$ cat src/rtl/hex_scan_driver_pkg.sv
// Shared definitions for the four-digit hex scan driver.
// Holds the digit count, the scan FSM state type, the all-anodes-off
// pattern, and helpers for anode selection and leading-zero suppression.
package hex_scan_driver_pkg;

  localparam int NUM_DIG = 4;
  localparam int IDX_W   = $clog2(NUM_DIG);

  localparam logic [IDX_W-1:0]   LAST_IDX = IDX_W'(NUM_DIG - 1);
  localparam logic [NUM_DIG-1:0] AN_OFF   = 4'b1111;

  typedef enum logic [1:0] {
    IDLE,
    SHOW,
    DEAD
  } state_t;

  // Active-low one-hot anode pattern for the selected digit.
  function automatic logic [NUM_DIG-1:0] an_sel(input logic [IDX_W-1:0] idx);
    logic [NUM_DIG-1:0] pat;
    pat      = AN_OFF;
    pat[idx] = 1'b0;
    return pat;
  endfunction

  // Bit k set when digit k is a leading zero: nibbles k..top all zero.
  // Digit 0 is never suppressed so a zero value still shows one "0".
  function automatic logic [NUM_DIG-1:0] lz_mask(input logic [4*NUM_DIG-1:0] nib,
                                                 input logic                   ena);
    logic [NUM_DIG-1:0] mask;
    logic               zero_above;
    mask       = '0;
    zero_above = ena;
    for (int k = NUM_DIG - 1; k >= 1; k--) begin
      zero_above = zero_above && (nib[4*k +: 4] == 4'h0);
      mask[k]    = zero_above;
    end
    return mask;
  endfunction

endpackage

$ cat src/rtl/hex_scan_driver_scan_timer.sv
// Dwell timer for the scan FSM.
// Counts clk cycles from 0 up to a reloadable terminal value and wraps to 0;
// tc is high during the last cycle of the interval.
// Ports:
//   clk, rst_n : clock, asynchronous active-low reset
//   clr        : synchronous clear (holds count at 0)
//   last       : terminal count (interval length minus one)
//   cnt        : current count
//   tc         : terminal-count strobe
module scan_timer #(
  parameter int CNT_W = 8
) (
  input  logic             clk,
  input  logic             rst_n,
  input  logic             clr,
  input  logic [CNT_W-1:0] last,
  output logic [CNT_W-1:0] cnt,
  output logic             tc
);

  assign tc = (cnt == last);

  always_ff @(posedge clk or negedge rst_n) begin
    if (!rst_n) begin
      cnt <= '0;
    end else if (clr || tc) begin
      cnt <= '0;
    end else begin
      cnt <= cnt + 1'b1;
    end
  end

endmodule

$ cat src/rtl/hex_scan_driver.sv
// Time-multiplexes four hex digits onto a single hex-to-7-segment decoder.
// Each digit is shown for SCAN_DIV cycles followed by DEAD_CYC cycles with all
// anodes off. New data is double-buffered and only becomes active at a frame
// boundary (or immediately while idle), so a frame never mixes old and new data.
// Ports:
//   clk, rst_n  : clock, asynchronous active-low reset
//   en          : scan enable, 0 = display dark
//   upd         : load strobe for hex_in / point_in / le_in
//   hex_in      : four nibbles, [3:0] is digit 0 (rightmost)
//   point_in    : per-digit dot request
//   le_in       : per-digit forced blank
//   lz_sup      : leading-zero suppression enable
//   hex         : code to decoder
//   le          : decoder blank (1 = segments off)
//   point       : decoder dot request (1 = lit)
//   an          : digit anodes, active low
//   upd_ack     : pulse when pending data becomes active
//   frame_done  : pulse on the last dead cycle of digit 3
module hex_scan_driver
  import hex_scan_driver_pkg::*;
#(
  parameter int SCAN_DIV = 100000,
  parameter int DEAD_CYC = 16
) (
  input  logic                 clk,
  input  logic                 rst_n,
  input  logic                 en,
  input  logic                 upd,
  input  logic [4*NUM_DIG-1:0] hex_in,
  input  logic [NUM_DIG-1:0]   point_in,
  input  logic [NUM_DIG-1:0]   le_in,
  input  logic                 lz_sup,
  output logic [3:0]           hex,
  output logic                 le,
  output logic                 point,
  output logic [NUM_DIG-1:0]   an,
  output logic                 upd_ack,
  output logic                 frame_done
);

  localparam int MAX_CYC = (SCAN_DIV > DEAD_CYC) ? SCAN_DIV : DEAD_CYC;
  localparam int CNT_W   = $clog2(MAX_CYC) + 1;

  localparam logic [CNT_W-1:0] SHOW_LAST = CNT_W'(SCAN_DIV - 1);
  localparam logic [CNT_W-1:0] DEAD_LAST = CNT_W'(DEAD_CYC - 1);
  localparam logic [CNT_W-1:0] DEAD_PRE  = CNT_W'(DEAD_CYC - 2);

  state_t               state, state_nxt;
  logic [IDX_W-1:0]     idx, idx_nxt;

  logic [4*NUM_DIG-1:0] act_hex, pend_hex, act_hex_nxt;
  logic [NUM_DIG-1:0]   act_pt, pend_pt, act_pt_nxt;
  logic [NUM_DIG-1:0]   act_le, pend_le, act_le_nxt;
  logic                 pend;
  logic                 commit;

  logic [CNT_W-1:0]     cnt;
  logic                 tc;
  logic                 tmr_clr;

  logic [NUM_DIG-1:0]   sup;
  logic [3:0]           hex_nxt;
  logic                 le_nxt, point_nxt, fd_nxt;
  logic [NUM_DIG-1:0]   an_nxt;

  // The timer is held at zero while idle or disabled so every SHOW/DEAD
  // interval starts from a clean count.
  assign tmr_clr = (state == IDLE) || !en;

  scan_timer #(
    .CNT_W (CNT_W)
  ) u_timer (
    .clk   (clk),
    .rst_n (rst_n),
    .clr   (tmr_clr),
    .last  ((state == SHOW) ? SHOW_LAST : DEAD_LAST),
    .cnt   (cnt),
    .tc    (tc)
  );

  always_comb begin
    state_nxt = state;
    idx_nxt   = idx;
    commit    = 1'b0;
    fd_nxt    = 1'b0;

    case (state)
      IDLE: begin
        commit = pend;
        if (en) begin
          state_nxt = SHOW;
        end
      end
      SHOW: begin
        if (tc) begin
          state_nxt = DEAD;
          // A one-cycle dead time makes its first cycle also its last.
          if ((DEAD_CYC == 1) && (idx == LAST_IDX)) begin
            fd_nxt = 1'b1;
          end
        end
      end
      DEAD: begin
        if (tc) begin
          state_nxt = SHOW;
          idx_nxt   = idx + 1'b1;
          if (idx == LAST_IDX) begin
            commit = pend && en;
          end
        end else if ((idx == LAST_IDX) && (cnt == DEAD_PRE)) begin
          fd_nxt = 1'b1;
        end
      end
      default: begin
        state_nxt = IDLE;
      end
    endcase

    if (!en) begin
      state_nxt = IDLE;
      idx_nxt   = '0;
      fd_nxt    = 1'b0;
    end

    // Outputs are derived from next-cycle state and data so they are
    // registered on the same edge as the state itself.
    act_hex_nxt = commit ? pend_hex : act_hex;
    act_pt_nxt  = commit ? pend_pt  : act_pt;
    act_le_nxt  = commit ? pend_le  : act_le;
    sup         = lz_mask(act_hex_nxt, lz_sup);

    an_nxt    = AN_OFF;
    le_nxt    = 1'b1;
    point_nxt = 1'b0;
    hex_nxt   = hex;
    if (state_nxt == SHOW) begin
      an_nxt    = an_sel(idx_nxt);
      hex_nxt   = act_hex_nxt[{idx_nxt, 2'b00} +: 4];
      le_nxt    = act_le_nxt[idx_nxt] | sup[idx_nxt];
      // The decoder drives the dot even when blanked, so gate it here.
      point_nxt = act_pt_nxt[idx_nxt] & ~le_nxt;
    end
  end

  always_ff @(posedge clk or negedge rst_n) begin
    if (!rst_n) begin
      state      <= IDLE;
      idx        <= '0;
      an         <= AN_OFF;
      le         <= 1'b1;
      point      <= 1'b0;
      hex        <= 4'h0;
      upd_ack    <= 1'b0;
      frame_done <= 1'b0;
    end else begin
      state      <= state_nxt;
      idx        <= idx_nxt;
      an         <= an_nxt;
      le         <= le_nxt;
      point      <= point_nxt;
      hex        <= hex_nxt;
      upd_ack    <= commit;
      frame_done <= fd_nxt;
    end
  end

  // A strobe on a commit cycle wins over clearing pend: the old pending
  // data moves to active while the new data stays pending.
  always_ff @(posedge clk or negedge rst_n) begin
    if (!rst_n) begin
      pend     <= 1'b0;
      pend_hex <= '0;
      pend_pt  <= '0;
      pend_le  <= '0;
      act_hex  <= '0;
      act_pt   <= '0;
      act_le   <= '0;
    end else begin
      if (upd) begin
        pend     <= 1'b1;
        pend_hex <= hex_in;
        pend_pt  <= point_in;
        pend_le  <= le_in;
      end else if (commit) begin
        pend <= 1'b0;
      end
      if (commit) begin
        act_hex <= pend_hex;
        act_pt  <= pend_pt;
        act_le  <= pend_le;
      end
    end
  end

endmodule

$ cat config.mk
export PLATFORM = ihp-sg13g2
export DESIGN_NAME = hex_scan_driver
export DESIGN_NICKNAME = d
export VERILOG_FILES = /design/src/rtl/hex_scan_driver_pkg.sv /design/src/rtl/hex_scan_driver_scan_timer.sv /design/src/rtl/hex_scan_driver.sv
export SDC_FILE = /design/constraint.sdc
export NUM_CORES = 1
export LEC_CHECK = 0
export BUFFER_PORTS_ARGS = -buffer_cell sg13g2_buf_2
export CORE_MARGIN = 30
export CORE_UTILIZATION = 43
export CTS_CLUSTER_SIZE = 6
export DETAILED_ROUTE_END_ITERATION = 8
export GPL_ROUTABILITY_DRIVEN = 0
export GPL_TIMING_DRIVEN = 0
export PLACE_DENSITY = 0.64
export SLEW_MARGIN = 20
export SYNTH_ARGS = -nofsm -noshare
export SYNTH_HDL_FRONTEND = slang
export SYNTH_SLANG_ARGS = --single-unit
export TNS_END_PERCENT = 30
$ cat constraint.sdc
create_clock -name clk -period 1.6 [get_ports clk]
set_input_delay 0.08 -clock clk [delete_from_list [all_inputs] [get_ports clk]]
set_output_delay 0.08 -clock clk [all_outputs]
set_load 0.05 [all_outputs]
* Word level (Yosys, flattened, before mapping)
Cells that the tools add are included.
** Cells by class
- $add $sub $neg :: 2
- $lt $le $gt $ge :: 2
- Eq/ne operators :: 6
- Shift-type cells :: 1
- Mux-type cells :: 32
- Bitwise operators :: 4
- Reductions and logical operators :: 14
** Operators with widths (count)
- $add 18x1->18 const B :: 1
- $eq 18x17->1 :: 1
- $eq 18x4->1 const B :: 1
- $mux 18 :: 1
- $mux 17 :: 1
- $mux 16 :: 1
- $shiftx 16x5->4 :: 1
- $mux 1 :: 14
- $logic_not 4->1 :: 3
- $mux 2 :: 6
- $mux 4 :: 3
- $bmux 1 s2 :: 3
- $logic_and 1x1->1 :: 6
- $pmux 2 s3 :: 1
- $eq 2x1->1 const B :: 2
- $eq 2x2->1 const B :: 2
- $not 4->4 :: 1
- $lt 2x3->1 const B :: 1
- $add 2x1->2 const B :: 1
- $demux 1 s2 :: 1
- $ge 2x1->1 const B :: 1
- $logic_not 2->1 :: 1
- $logic_or 1x1->1 :: 2
- $pmux 1 s2 :: 1
- other kinds (5) :: 5
** Word-level totals
- Register bits :: 83
- Input port bits :: 29
- Output and inout port bits :: 12
- Word-level logic and storage cells :: 77

* Logic depth before layout (Yosys ltp)
Gate-level depths: netlist (run 1).
- Depth in word-level cells :: 16
- Gate-level depth with buffers :: 11
- Depth with buffers taken out :: 9

* By module
A second synthesis (run 1) with hierarchy kept.
** Unflattened totals
- Cells, all modules :: 318
- Area, all modules :: 6977.8 um2
** Modules (own cells, without submodules)
- hex_scan_driver :: instances 1, cells an instance 214, area an instance 5147.1 um2, sequential area each 3184.3 um2
- scan_timer :: instances 1, cells an instance 104, area an instance 1830.7 um2, sequential area each 881.8 um2

* Worst setup path before layout (run 1)
No wires, ideal clock.
- Path kind :: flip-flop to flip-flop
- From :: reg u_timer.cnt[0]
- To :: reg u_timer.cnt[17]
- Library setup time :: 0.120 ns
- Arrival time :: 1.513 ns
- Data required time :: 1.480 ns
- Path slack :: -0.033 ns
- Cell stages (with the launch flop) :: 10
- Buffers on the path :: 1
- Clock period less this slack :: 1.633 ns
- Cells stage by stage :: dfrbpq_1 > and4_1 > buf_4 > nand4_1 > nor3_2 > and4_1 > and3_2 > nand4_1 > xor2_1 > nor2_2
** On the way
- Longest elaborated chain between the ends :: 3
- Elaborated cells on any way between the ends :: 4
- Classes of those cells :: add/sub: 1; eq/ne: 1; mux: 1; reduce/logical: 1
** RTL lines
- start: declaration :: line hex_scan_driver_scan_timer.sv:17 : output logic [CNT_W-1:0] cnt,
- start signal: assignment :: line hex_scan_driver_scan_timer.sv:29 : cnt <= cnt + 1'b1;
- parallel branches: the longest is 2 deep, another holds $add 18x1->18
- $mux 18 * :: line hex_scan_driver_scan_timer.sv:26 : end else if (clr || tc) begin
Every way passes the cells marked *.
A chain may end at the register's enable or synchronous reset.

* Final worst setup path (run 1)
- From :: reg u_timer.cnt[7]
- To :: reg hex[2]
** On the way
- Longest elaborated chain between the ends :: 5
- Elaborated cells on any way between the ends :: 13
- Classes of those cells :: eq/ne: 2; shift: 1; mux: 10
** RTL lines
- $eq 18x17->1 :: line hex_scan_driver_scan_timer.sv:21 : assign tc = (cnt == last);
- $mux 1 :: line hex_scan_driver.sv:104 : if (tc) begin
- $pmux 1 s2 :: line hex_scan_driver.sv:87 : case (state)
- $mux 16
- net act_hex_nxt[6] :: line hex_scan_driver.sv:51 : logic [4*NUM_DIG-1:0] act_hex, pend_hex, act_hex_nxt;
- $shiftx 16x5->4 :: line hex_scan_driver.sv:138 : hex_nxt = act_hex_nxt[{idx_nxt, 2'b00} +: 4];
- end signal: assignment :: line hex_scan_driver.sv:161 : hex <= hex_nxt;
- end: declaration :: line hex_scan_driver.sv:33 : output logic [3:0] hex,
The timed path passes the listed nets, and every way through them passes these cells.

==> results.md, run 1 <==
- Status: complete, but fails checks
- Failing checks: max-fanout violations, negative setup slack
- Commonest non-fill, non-tap cell in the layout: dfrbpq_1
- Min Tclk post-route: 1.73 ns
- Pleak: 505 nW
- IO buf count: 39
- Critical R2R Capture: hex[2]
- Core area: 0.0157 mm²
- Metal4 Wirelength: 257 µm
- Net count after synthesis: 332
- Residual DRC count: 0
- CP Launch Type: flop
- Placed instance area: 0.00738 mm²
- # placed instances: 367
- Vias in the first global route: 2946
- R2R Setup Slk: -0.13 ns
- F_max: 578 MHz
- Total gr overflow: 0
- Area of the multi-input gates: 0.00253 mm²
- Clock sinks: 83
- H-Tree Depth: 4
- Worst-path fanout max: 8
- Class of the tightest hold or removal check: primary input to flop
- Setup Total Neg Slack: -0.689 ns
- Yosys warns: 1
- ANT nets after route: 0
- Non-filler cells, final: 450
- CP required: 1.82 ns
- Hpwl dp: 8930 µm
- Total GRT Usage: 4.97%
- Filler cells: 791
- Slew @ Worst Pin: 0.259 ns
- Cell Pwr Density: 561 mW/mm²
- Worst relative slew slack: 89.7%
- Initial antenna violation count: 0
- First-pass GRT wire length: 19300 µm
- First DRT Iteration DRCs: 95
- # setup viols final: 7
- Clock Path Buffers: 2
- Max Slew Vio Count: 0
- Antenna Cells: 0
- Row cnt: 33
- Setup crit end: hex[2]
- FF+latch count, synth: 83
- Reg clk slew, reported paths: 0.04 ns
- Syn Area/Cell: 22.5 µm²
- Register area: 0.00409 mm²
- Max rail drop VDD: 7.03 mV
- CP Data Arrival Time: 1.95 ns
- Final core utilization: 55.8%
- Metal3 Wirelength: 5650 µm
- First drt pass iteration count: 4
- Max-fanout violation count: 1
- Crit Path Category: flop to flop
- R2r worst-path depth: 11
- Final hold vios: 0
- Largest net degree at the start of global routing: 17
- I/O pins: 41
- PnR worst setup slack: -0.131 ns
- Metal2 Routed Length: 6350 µm
- Via-to-Cell Ratio: 5.90
- CP endpoint kind: flop
- Synth unique cells: 32
- CP startpoint: u_timer.cnt[7]
- Fin crit share: 108%
- Syn Inst Count: 303
- Number of CTS-inserted buffers: 17
- Die ar.: 0.0346 mm²
- CTS tree: done
- Tap Cells: 0
- Die width: 186 µm
- Share of layout cells above drive strength 1: 22.2%
- Syn Std Cell Area: 0.00683 mm²
- Most frequent cells in the layout: dfrbpq_1 (68), mux2_1 (52), buf_2 (47)
- MaxCap Viol Count: 0
- Die Span Y: 186 µm
- Fin area: 0.00875 mm²
- RSZ-0062 raised after global routing: yes
- Syn-to-layout area delta: 28.2%
- Nets: 468
- RR Startpoint: u_timer.cnt[7]
- Initial Util: 43.5%
- Clock Skew: 0.00555 ns
- CTS root buf: buf_4
- Sequential share of the synthesized area: 59.5%
- Total wire length: 12300 µm
- Routed wire length per instance: 27.3 µm
- Clock latency on the worst-skew pair: 0.33 ns
- Routed vias: 2657
==> power by group <==
part	switching, mW	internal (mW)	total [mW]
logic	0.222	0.272	0.494
registers	0.0647	3.03	3.10
clock network	0.540	0.777	1.32
==> per-layer routing <==
| metal | vias to the layer above | GRT usage, % | part of all wire, % |
|---|---|---|---|
| Metal1 | 1419 | - | - |
| Metal2 | 1197 | 11.7 | 52 |
| Metal3 | 41 | 8.54 | 46 |
| Metal4 | 0 | 0 | 2.1 |
| Metal5 | - | 0 | 0 |
==> area by class of cell <==
type                    count  share of cell area [%]
clock inverters            13                   0.808
inverters                  21                    1.31
flip-flops and latches     83                    46.8
multi-input cells         186                    28.9
plain buffers              11                    2.03
repair buffers            119                    15.7
clock buffers              17                    4.48
==> cells in the mapped netlist <==
cell / number / area (µm²)
a22oi_1: 2 / 21.7
xor2_1: 9 / 131
mux2_1: 52 / 943
buf_1: 7 / 50.8
and4_1: 4 / 58.1
or2_1: 2 / 18.1
or4_1: 7 / 102
nand3_1: 5 / 45.4
buf_8: 3 / 70.8
o21ai_1: 9 / 81.6
dfrbpq_1: 83 / 4070
xnor2_1: 8 / 116
a21oi_1: 6 / 54.4
and3_1: 5 / 63.5
nand4_1: 8 / 87.1
nand2b_1: 5 / 45.4
and2_1: 3 / 27.2
nor2_1: 21 / 152
buf_2: 1 / 9.07
nor2b_1: 3 / 27.2
nor4_1: 6 / 65.3
buf_4: 2 / 29.0
nor3_1: 3 / 27.2
nor3_2: 1 / 16.3
a21oi_2: 1 / 14.5
nand2_1: 16 / 116
nand3b_1: 1 / 12.7
inv_1: 21 / 114
a21o_1: 1 / 12.7
and3_2: 1 / 12.7
nor2_2: 1 / 10.9
mux4_1: 6 / 229
==> flip-flops by register name (all words and copies together) (netlist names) <==
name	cells
pend_le	4
idx	2
an	4
state	2
point	1
u_timer.cnt	18
le	1
pend	1
act_le	4
hex	4
pend_pt	4
act_pt	4
upd_ack	1
act_hex	16
frame_done	1
pend_hex	16
==> worst min path at each step <==
stage                         from          end  slack, ns  depth (start not counted)
after floorplan                 en     state[1]       0.17                          1
after global placement    le_in[0]   pend_le[0]       0.25                          3
after detailed placement  le_in[0]   pend_le[0]       0.25                          3
after CTS                      upd  pend_hex[8]      0.009                          2
after global routing           upd  pend_hex[9]      0.006                          2
final                          upd  pend_hex[8]       0.01                          2
==> kinds of logic after synthesis <==
family	after synthesis	share of synthesized area, %
compound gates	19	2.71
xor+xnor	17	3.61
buf+inv	34	4.01
flops	83	59.5
mux	58	17.2
simple gates	92	13.0
==> metrics by stage <==
| stage | setup slack (ns) | hold WS [ns] | power, mW |
|---|---|---|---|
| floorplan | -0.00442 | 0.167 | 3.38 |
| global placement | -0.239 | 0.247 | 3.52 |
| global route | -0.237 | 0.00561 | 5.07 |
| finish | -0.131 | 0.0143 | 4.91 |
| CTS | -0.134 | 0.00860 | 4.94 |
| detailed placement | -0.913 | 0.252 | 3.54 |
==> critical path: stages, from the launching register on <==
cell      delay (ns)
dfrbpq_1        0.19
buf_2           0.08
and4_1          0.13
nand4_1         0.15
a21o_1          0.18
a21oi_2         0.11
buf_8           0.12
buf_16          0.08
buf_16          0.07
mux2_1          0.17
mux4_1          0.22
mux2_1          0.12
==> repair_timing <==
action / CTS / global route
pin swaps: 9 / 11
hold endpoints to repair: 26 / 0
gates resized for setup: 34 / 19
setup buffers: 21 / 8
endpoints found under the setup margin: 45 / 20
hold buffers: 27 / 0
Note: power is estimated with default switching activity, not from simulation.
==> inputs of run 2 (changes only) <==
--- a/config.mk
+++ b/config.mk
@@ -13,6 +13,7 @@
 export GPL_ROUTABILITY_DRIVEN = 0
 export GPL_TIMING_DRIVEN = 0
 export PLACE_DENSITY = 0.64
+export REMOVE_ABC_BUFFERS = 1
 export SLEW_MARGIN = 20
 export SYNTH_ARGS = -nofsm -noshare
 export SYNTH_HDL_FRONTEND = slang
==> results.md, run 2 (synthesized netlist as in run 1, its figures left out) <==
- Status: complete, but fails checks
- RSZ-0062 raised after global routing: yes
- Routed wire length per instance: 27.3 µm (+0.20%)
- Non-filler cells, final: 449 (-0.22%)
- Worst-path fanout max: 7 (-1)
- Die width: 186 µm (unchanged)
- DP Worst Slack: -0.592 ns (+0.322 ns)
- First DRT Iteration DRCs: 98 (+3.2%)
- Final hold vios: 0 (unchanged)
- Initial Util: 43.5% (unchanged)
- Residual DRC count: 0 (unchanged)
- WP buf/inv: 2 (-2)
- # placed instances: 361 (-1.6%)
- Top flop regs: u_timer.cnt (18), act_hex (16), pend_hex (16)
- MaxCap Viol Count: 0 (unchanged)
- Tap Cells: 0 (unchanged)
- # setup viols final: 7 (unchanged)
- Largest net degree at the start of global routing: 17 (unchanged)
- Syn-to-layout area delta: 26.5%
- Max-fanout violation count: 1 (unchanged)
- Clock sinks: 83 (unchanged)
- Hold slack: 0.0669 ns (+0.0526 ns)
- Commonest non-fill, non-tap cell in the layout: dfrbpq_1
- Class of the tightest hold or removal check: primary input to flop
- Setup Total Neg Slack: -0.588 ns (+0.101 ns)
- Total gr overflow: 0 (unchanged)
- Hpwl dp: 8810 µm (-1.4%)
- Crit path cell chain: nor4_2 > nand4_1 > a21o_2 > a21oi_2 > buf_8 > buf_16 > mux2_1 > mux4_1 > a22oi_1 > nor2_1
- Clock latency on the worst-skew pair: 0.33 ns (about the same)
- Area of the multi-input gates: 0.00253 mm² (unchanged)
- Final core utilization: 55.1% (-0.71 points)
- Core area: 0.0157 mm² (unchanged)
- Clock Skew: 0.00513 ns (-0.000416 ns)
- Total wire length: 12300 µm (about the same)
- Worst hold start: en
- Hold Crit Endpoint: frame_done
- CP required: 1.81 ns (about the same)
- Critical R2R Capture: point
- Cell Pwr Density: 568 mW/mm² (+1.3%)
- H-Tree Depth: 4 (unchanged)
- Die ar.: 0.0346 mm² (unchanged)
- Pleak: 503 nW (-0.43%)
- Worst relative slew slack: 90.4% (+0.69 points)
- Max Slew Vio Count: 0 (unchanged)
- Antenna Cells: 0 (unchanged)
- Die Span Y: 186 µm (unchanged)
- First drt pass iteration count: 4 (unchanged)
- Total Power: 4.91 mW (about the same)
- First-pass GRT wire length: 19100 µm (-1.5%)
- CP Data Arrival Time: 1.94 ns (about the same)
- Row cnt: 33 (unchanged)
- Max rail drop VDD: 8.11 mV (+15%)
- Slew @ Worst Pin: 0.242 ns (-0.0173 ns)
- CP Launch Type: flop
- Slowest cell delay on critical path: 0.21 ns (about the same)
- Register area: 0.00409 mm² (about the same)
- Routed vias: 2644 (-0.49%)
- Filler cells: 820 (+3.7%)
- Nets: 467 (-0.21%)
- Clock Path Buffers: 2 (unchanged)
- CP max-delay cell: dfrbpq_2
- RR Startpoint: u_timer.cnt[6]
- Vias in the first global route: 2886 (-2.0%)
- CP endpoint kind: flop
- IO buf count: 40 (+2.6%)
- Crit-path leading delay family: simple AND/OR/NAND/NOR gates
- Most frequent cells in the layout: dfrbpq_1 (69), mux2_1 (51), buf_1 (51)
- Number of CTS-inserted buffers: 17 (unchanged)
- Total GRT Usage: 4.92% (-0.057 points)
- Min Tclk post-route: 1.73 ns (+0.0000930 ns)
- PnR worst setup slack: -0.131 ns (-0.0000930 ns)
- R2r worst-path depth: 10 (-1)
- Biggest register: u_timer.cnt
- Fin crit share: 108% (about the same)
- Reg clk slew, reported paths: 0.03 ns (about the same)
- Share of layout cells above drive strength 1: 21.8% (-0.40 points)
- Crit Path Category: flop to flop
- Initial antenna violation count: 0 (unchanged)
- Fin area: 0.00864 mm² (-1.3%)
- R2R Setup Slk: -0.13 ns (about the same)
- Hold path depth: 4 (+2)
- ANT nets after route: 0 (unchanged)
- Placed instance area: 0.00726 mm² (-1.6%)
- Via-to-Cell Ratio: 5.89 (-0.27%)
- Failing checks: max-fanout violations, negative setup slack
- I/O pins: 41 (unchanged)
- CTS tree: done
- CTS root buf: buf_4
- Max FFs per register: 18 (unchanged)
- F_max: 578 MHz (about the same)
-- run 2: area by class of cell --
type	instances	share of cell area, %
sequential	83	47.3
multi-input combinational	186	29.3
timing repair buffer	129	16.6
clock buffer	17	4.53
inverter	21	1.41
clock inverter	13	0.819
-- run 2: per-layer routing --
| metal | wire (µm) | share of wire, % | track usage, % |
|---|---|---|---|
| Metal2 | 7120 | 58 | 12.5 |
| Metal3 | 5020 | 41 | 7.61 |
| Metal4 | 114 | 0.93 | 0.116 |
| Metal5 | 0 | 0 | 0 |
-- run 2: tightest hold or removal path, stage by stage --
cell     delay [ns]
buf_2          0.09
and4_1         0.10
nand4_1        0.06
nor3_1         0.04
-- run 2: what timing repair did --
action | CTS | global route
pin swaps | 9 | 13
endpoints found under the setup margin | 42 | 24
endpoints found under the hold margin | 26 | 0
setup buffers | 25 | 10
hold buffers | 25 | 0
resized for setup | 42 | 11
-- run 2: power by group --
group | internal (mW) | total, mW | switching, mW
logic | 0.266 | 0.488 | 0.221
registers | 3.03 | 3.10 | 0.0649
clock network | 0.778 | 1.33 | 0.549
-- run 2: worst max-delay path by stage --
stage                     from      to  slack (ns)  cells past startpoint
2_1_floorplan   u_timer.cnt[5]   point       -0.32                      8
3_3_place_gp    u_timer.cnt[5]   point       -0.71                      8
3_5_place_dp          state[0]  hex[2]       -0.59                      9
4_1_cts         u_timer.cnt[9]   point       -0.14                     10
5_1_grt        u_timer.cnt[11]   point       -0.21                     10
6_report        u_timer.cnt[6]   point       -0.13                     10
==> inputs of run 3 (changes only) <==
--- a/config.mk
+++ b/config.mk
@@ -5,14 +5,14 @@
 export SDC_FILE = /design/constraint.sdc
 export NUM_CORES = 1
 export LEC_CHECK = 0
-export BUFFER_PORTS_ARGS = -buffer_cell sg13g2_buf_2
 export CORE_MARGIN = 30
 export CORE_UTILIZATION = 43
 export CTS_CLUSTER_SIZE = 6
 export DETAILED_ROUTE_END_ITERATION = 8
+export DONT_BUFFER_PORTS = 1
 export GPL_ROUTABILITY_DRIVEN = 0
 export GPL_TIMING_DRIVEN = 0
-export PLACE_DENSITY = 0.64
+export PLACE_DENSITY = 0.6
 export REMOVE_ABC_BUFFERS = 1
 export SLEW_MARGIN = 20
 export SYNTH_ARGS = -nofsm -noshare
==> results.md, run 3 (synthesized netlist as in run 1, its figures left out) <==
- First DRT Iteration DRCs: 94 (-4.1%)
- Core area: 0.0157 mm² (unchanged)
- Metal3 Wirelength: 5160 µm (+2.8%)
- Total GRT Usage: 4.61% (-0.31 points)
- CP Launch Type: flop
- Nets: 404 (-13%)
- Clock Skew: 0.00328 ns (-0.00185 ns)
- Status: complete, but fails checks
- Setup Total Neg Slack: -0.706 ns (-0.118 ns)
- Routed wire length per instance: 29.6 µm (+8.4%)
- # setup viols final: 8 (+1)
- Die ar.: 0.0346 mm² (unchanged)
- Fin crit share: 109% (+0.60 points)
- Most frequent cells in the layout: dfrbpq_1 (73), mux2_1 (49), inv_1 (33)
- # placed instances: 302 (-16%)
- F_max: 574 MHz (-0.55%)
- IO buf count: 0 (-100%)
- Clock Path Buffers: 2 (unchanged)
- Antenna Cells: 0 (unchanged)
- Routed vias: 2409 (-8.9%)
- CP Data Arrival Time: 1.96 ns (+0.02 ns)
- Max Slew Vio Count: 0 (unchanged)
- Final core utilization: 52.0% (-3.1 points)
- RSZ-0062 raised after global routing: yes
- Worst-path fanout max: 4 (-3)
- Row cnt: 33 (unchanged)
- Number of CTS-inserted buffers: 17 (unchanged)
- First drt pass iteration count: 4 (unchanged)
- Crit Path Category: flop to flop
- Biggest register: u_timer.cnt
- Metal2 Routed Length: 6120 µm (-14%)
- Syn-to-layout area delta: 19.3%
- Die width: 186 µm (unchanged)
- Worst relative slew slack: 89.4% (-0.93 points)
- Residual DRC count: 0 (unchanged)
- Max FFs per register: 18 (unchanged)
- Top flop regs: u_timer.cnt (18), act_hex (16), pend_hex (16)
- Commonest non-fill, non-tap cell in the layout: dfrbpq_1
- Share of layout cells above drive strength 1: 14.0% (-7.8 points)
- Via-to-Cell Ratio: 6.24 (+6.0%)
- ANT nets after route: 0 (unchanged)
- CTS tree: done
- Slew @ Worst Pin: 0.265 ns (+0.0233 ns)
- Class of the tightest hold or removal check: primary input to flop
- Clock sinks: 83 (unchanged)
- Max rail drop VDD: 9.12 mV (+12%)
- CP required: 1.82 ns (about the same)
- Pleak: 533 nW (+6.0%)
- Fin area: 0.00815 mm² (-5.7%)
- Non-filler cells, final: 386 (-14%)
- Placed instance area: 0.00676 mm² (-6.9%)
- Die Span Y: 186 µm (unchanged)
- First-pass GRT wire length: 17400 µm (-8.5%)
- Hpwl dp: 7540 µm (-14%)
- CTS root buf: buf_4
- Cell Pwr Density: 595 mW/mm² (+4.7%)
- Total Power: 4.85 mW (-1.3%)
- Register area: 0.00408 mm² (-0.18%)
- Tap Cells: 0 (unchanged)
- Metal4 Wirelength: 146 µm (+28%)
- I/O pins: 41 (unchanged)
- Initial Util: 43.5% (unchanged)
- H-Tree Depth: 4 (unchanged)
- Final hold vios: 0 (unchanged)
- CP endpoint kind: flop
- PnR worst setup slack: -0.141 ns (-0.00959 ns)
- Failing checks: max-fanout violations, negative setup slack
- Area of the multi-input gates: 0.00253 mm² (about the same)
- Min Tclk post-route: 1.74 ns (+0.00959 ns)
- Reg clk slew, reported paths: 0.04 ns (about the same)
- Total gr overflow: 0 (unchanged)
- MaxCap Viol Count: 0 (unchanged)
- Max-fanout violation count: 2 (+1)
- Initial antenna violation count: 0 (unchanged)
- Vias in the first global route: 2542 (-12%)
- Largest net degree at the start of global routing: 84 (+67)
- Filler cells: 813 (-0.85%)
- Clock latency on the worst-skew pair: 0.33 ns (about the same)
- Total wire length: 11400 µm (-6.8%)
-- run 3: worst paths after layout --
path / start / endpoint / slack (ns) / cells past startpoint
setup / recovery: u_timer.cnt[10] / point / -0.14 / 10
hold / removal: en / an[3] / 0.04 / 4
setup reg to reg: u_timer.cnt[10] / point / -0.14 / 10
hold reg to reg: u_timer.cnt[0] / u_timer.cnt[0] / 0.30 / 1
max in group asynchronous: rst_n / u_timer.cnt[15] / 1.08 / 2
min in group asynchronous: rst_n / pend_hex[1] / 0.47 / 2
-- run 3: layer usage --
metal   up-vias  part of all wire, %  global-route usage (%)
Metal5        -                    0                       0
Metal4        0                  1.3                  0.0388
Metal3       30                   45                    7.68
Metal2     1087                   54                    11.1
Metal1     1292                    -                       -
-- run 3: worst max-delay path, cell delays in order, from the launching register on --
cell and delay, ns:
dfrbpq_2 0.19, or4_1 0.21, or4_1 0.23, a21o_1 0.16, a21oi_2 0.12, buf_8 0.12
buf_16 0.07, mux2_1 0.16, mux4_1 0.20, a22oi_1 0.11, nor2_1 0.05
-- run 3: cell type report --
class	count	area share, %
clock inverter	13	0.868
clock buffer	17	4.81
inverter	21	1.42
sequential	83	50.1
timing repair buffer	66	11.8
multi-input combinational	186	31.0
-- run 3: power by group --
part,internal (mW),switching [mW]
sequential,3.03,0.121
combinational,0.229,0.143
clock,0.778,0.545
-- run 3: through the flow --
stage / setup WS [ns] / hold slack, ns
6_report: -0.141 / 0.0404
5_1_grt: -0.264 / 0.0132
4_1_cts: -0.147 / -0.128
3_5_place_dp: -0.627 / 0.182
3_3_place_gp: -0.730 / 0.182
2_1_floorplan: -0.322 / 0.154
-- run 3: timing repair --
item,4_1_cts,5_1_grt
endpoints found under the setup margin,34,22
hold buffers,28,2
resized for setup,35,11
pin swaps,10,5
setup buffers,15,5
endpoints found under the hold margin,114,83
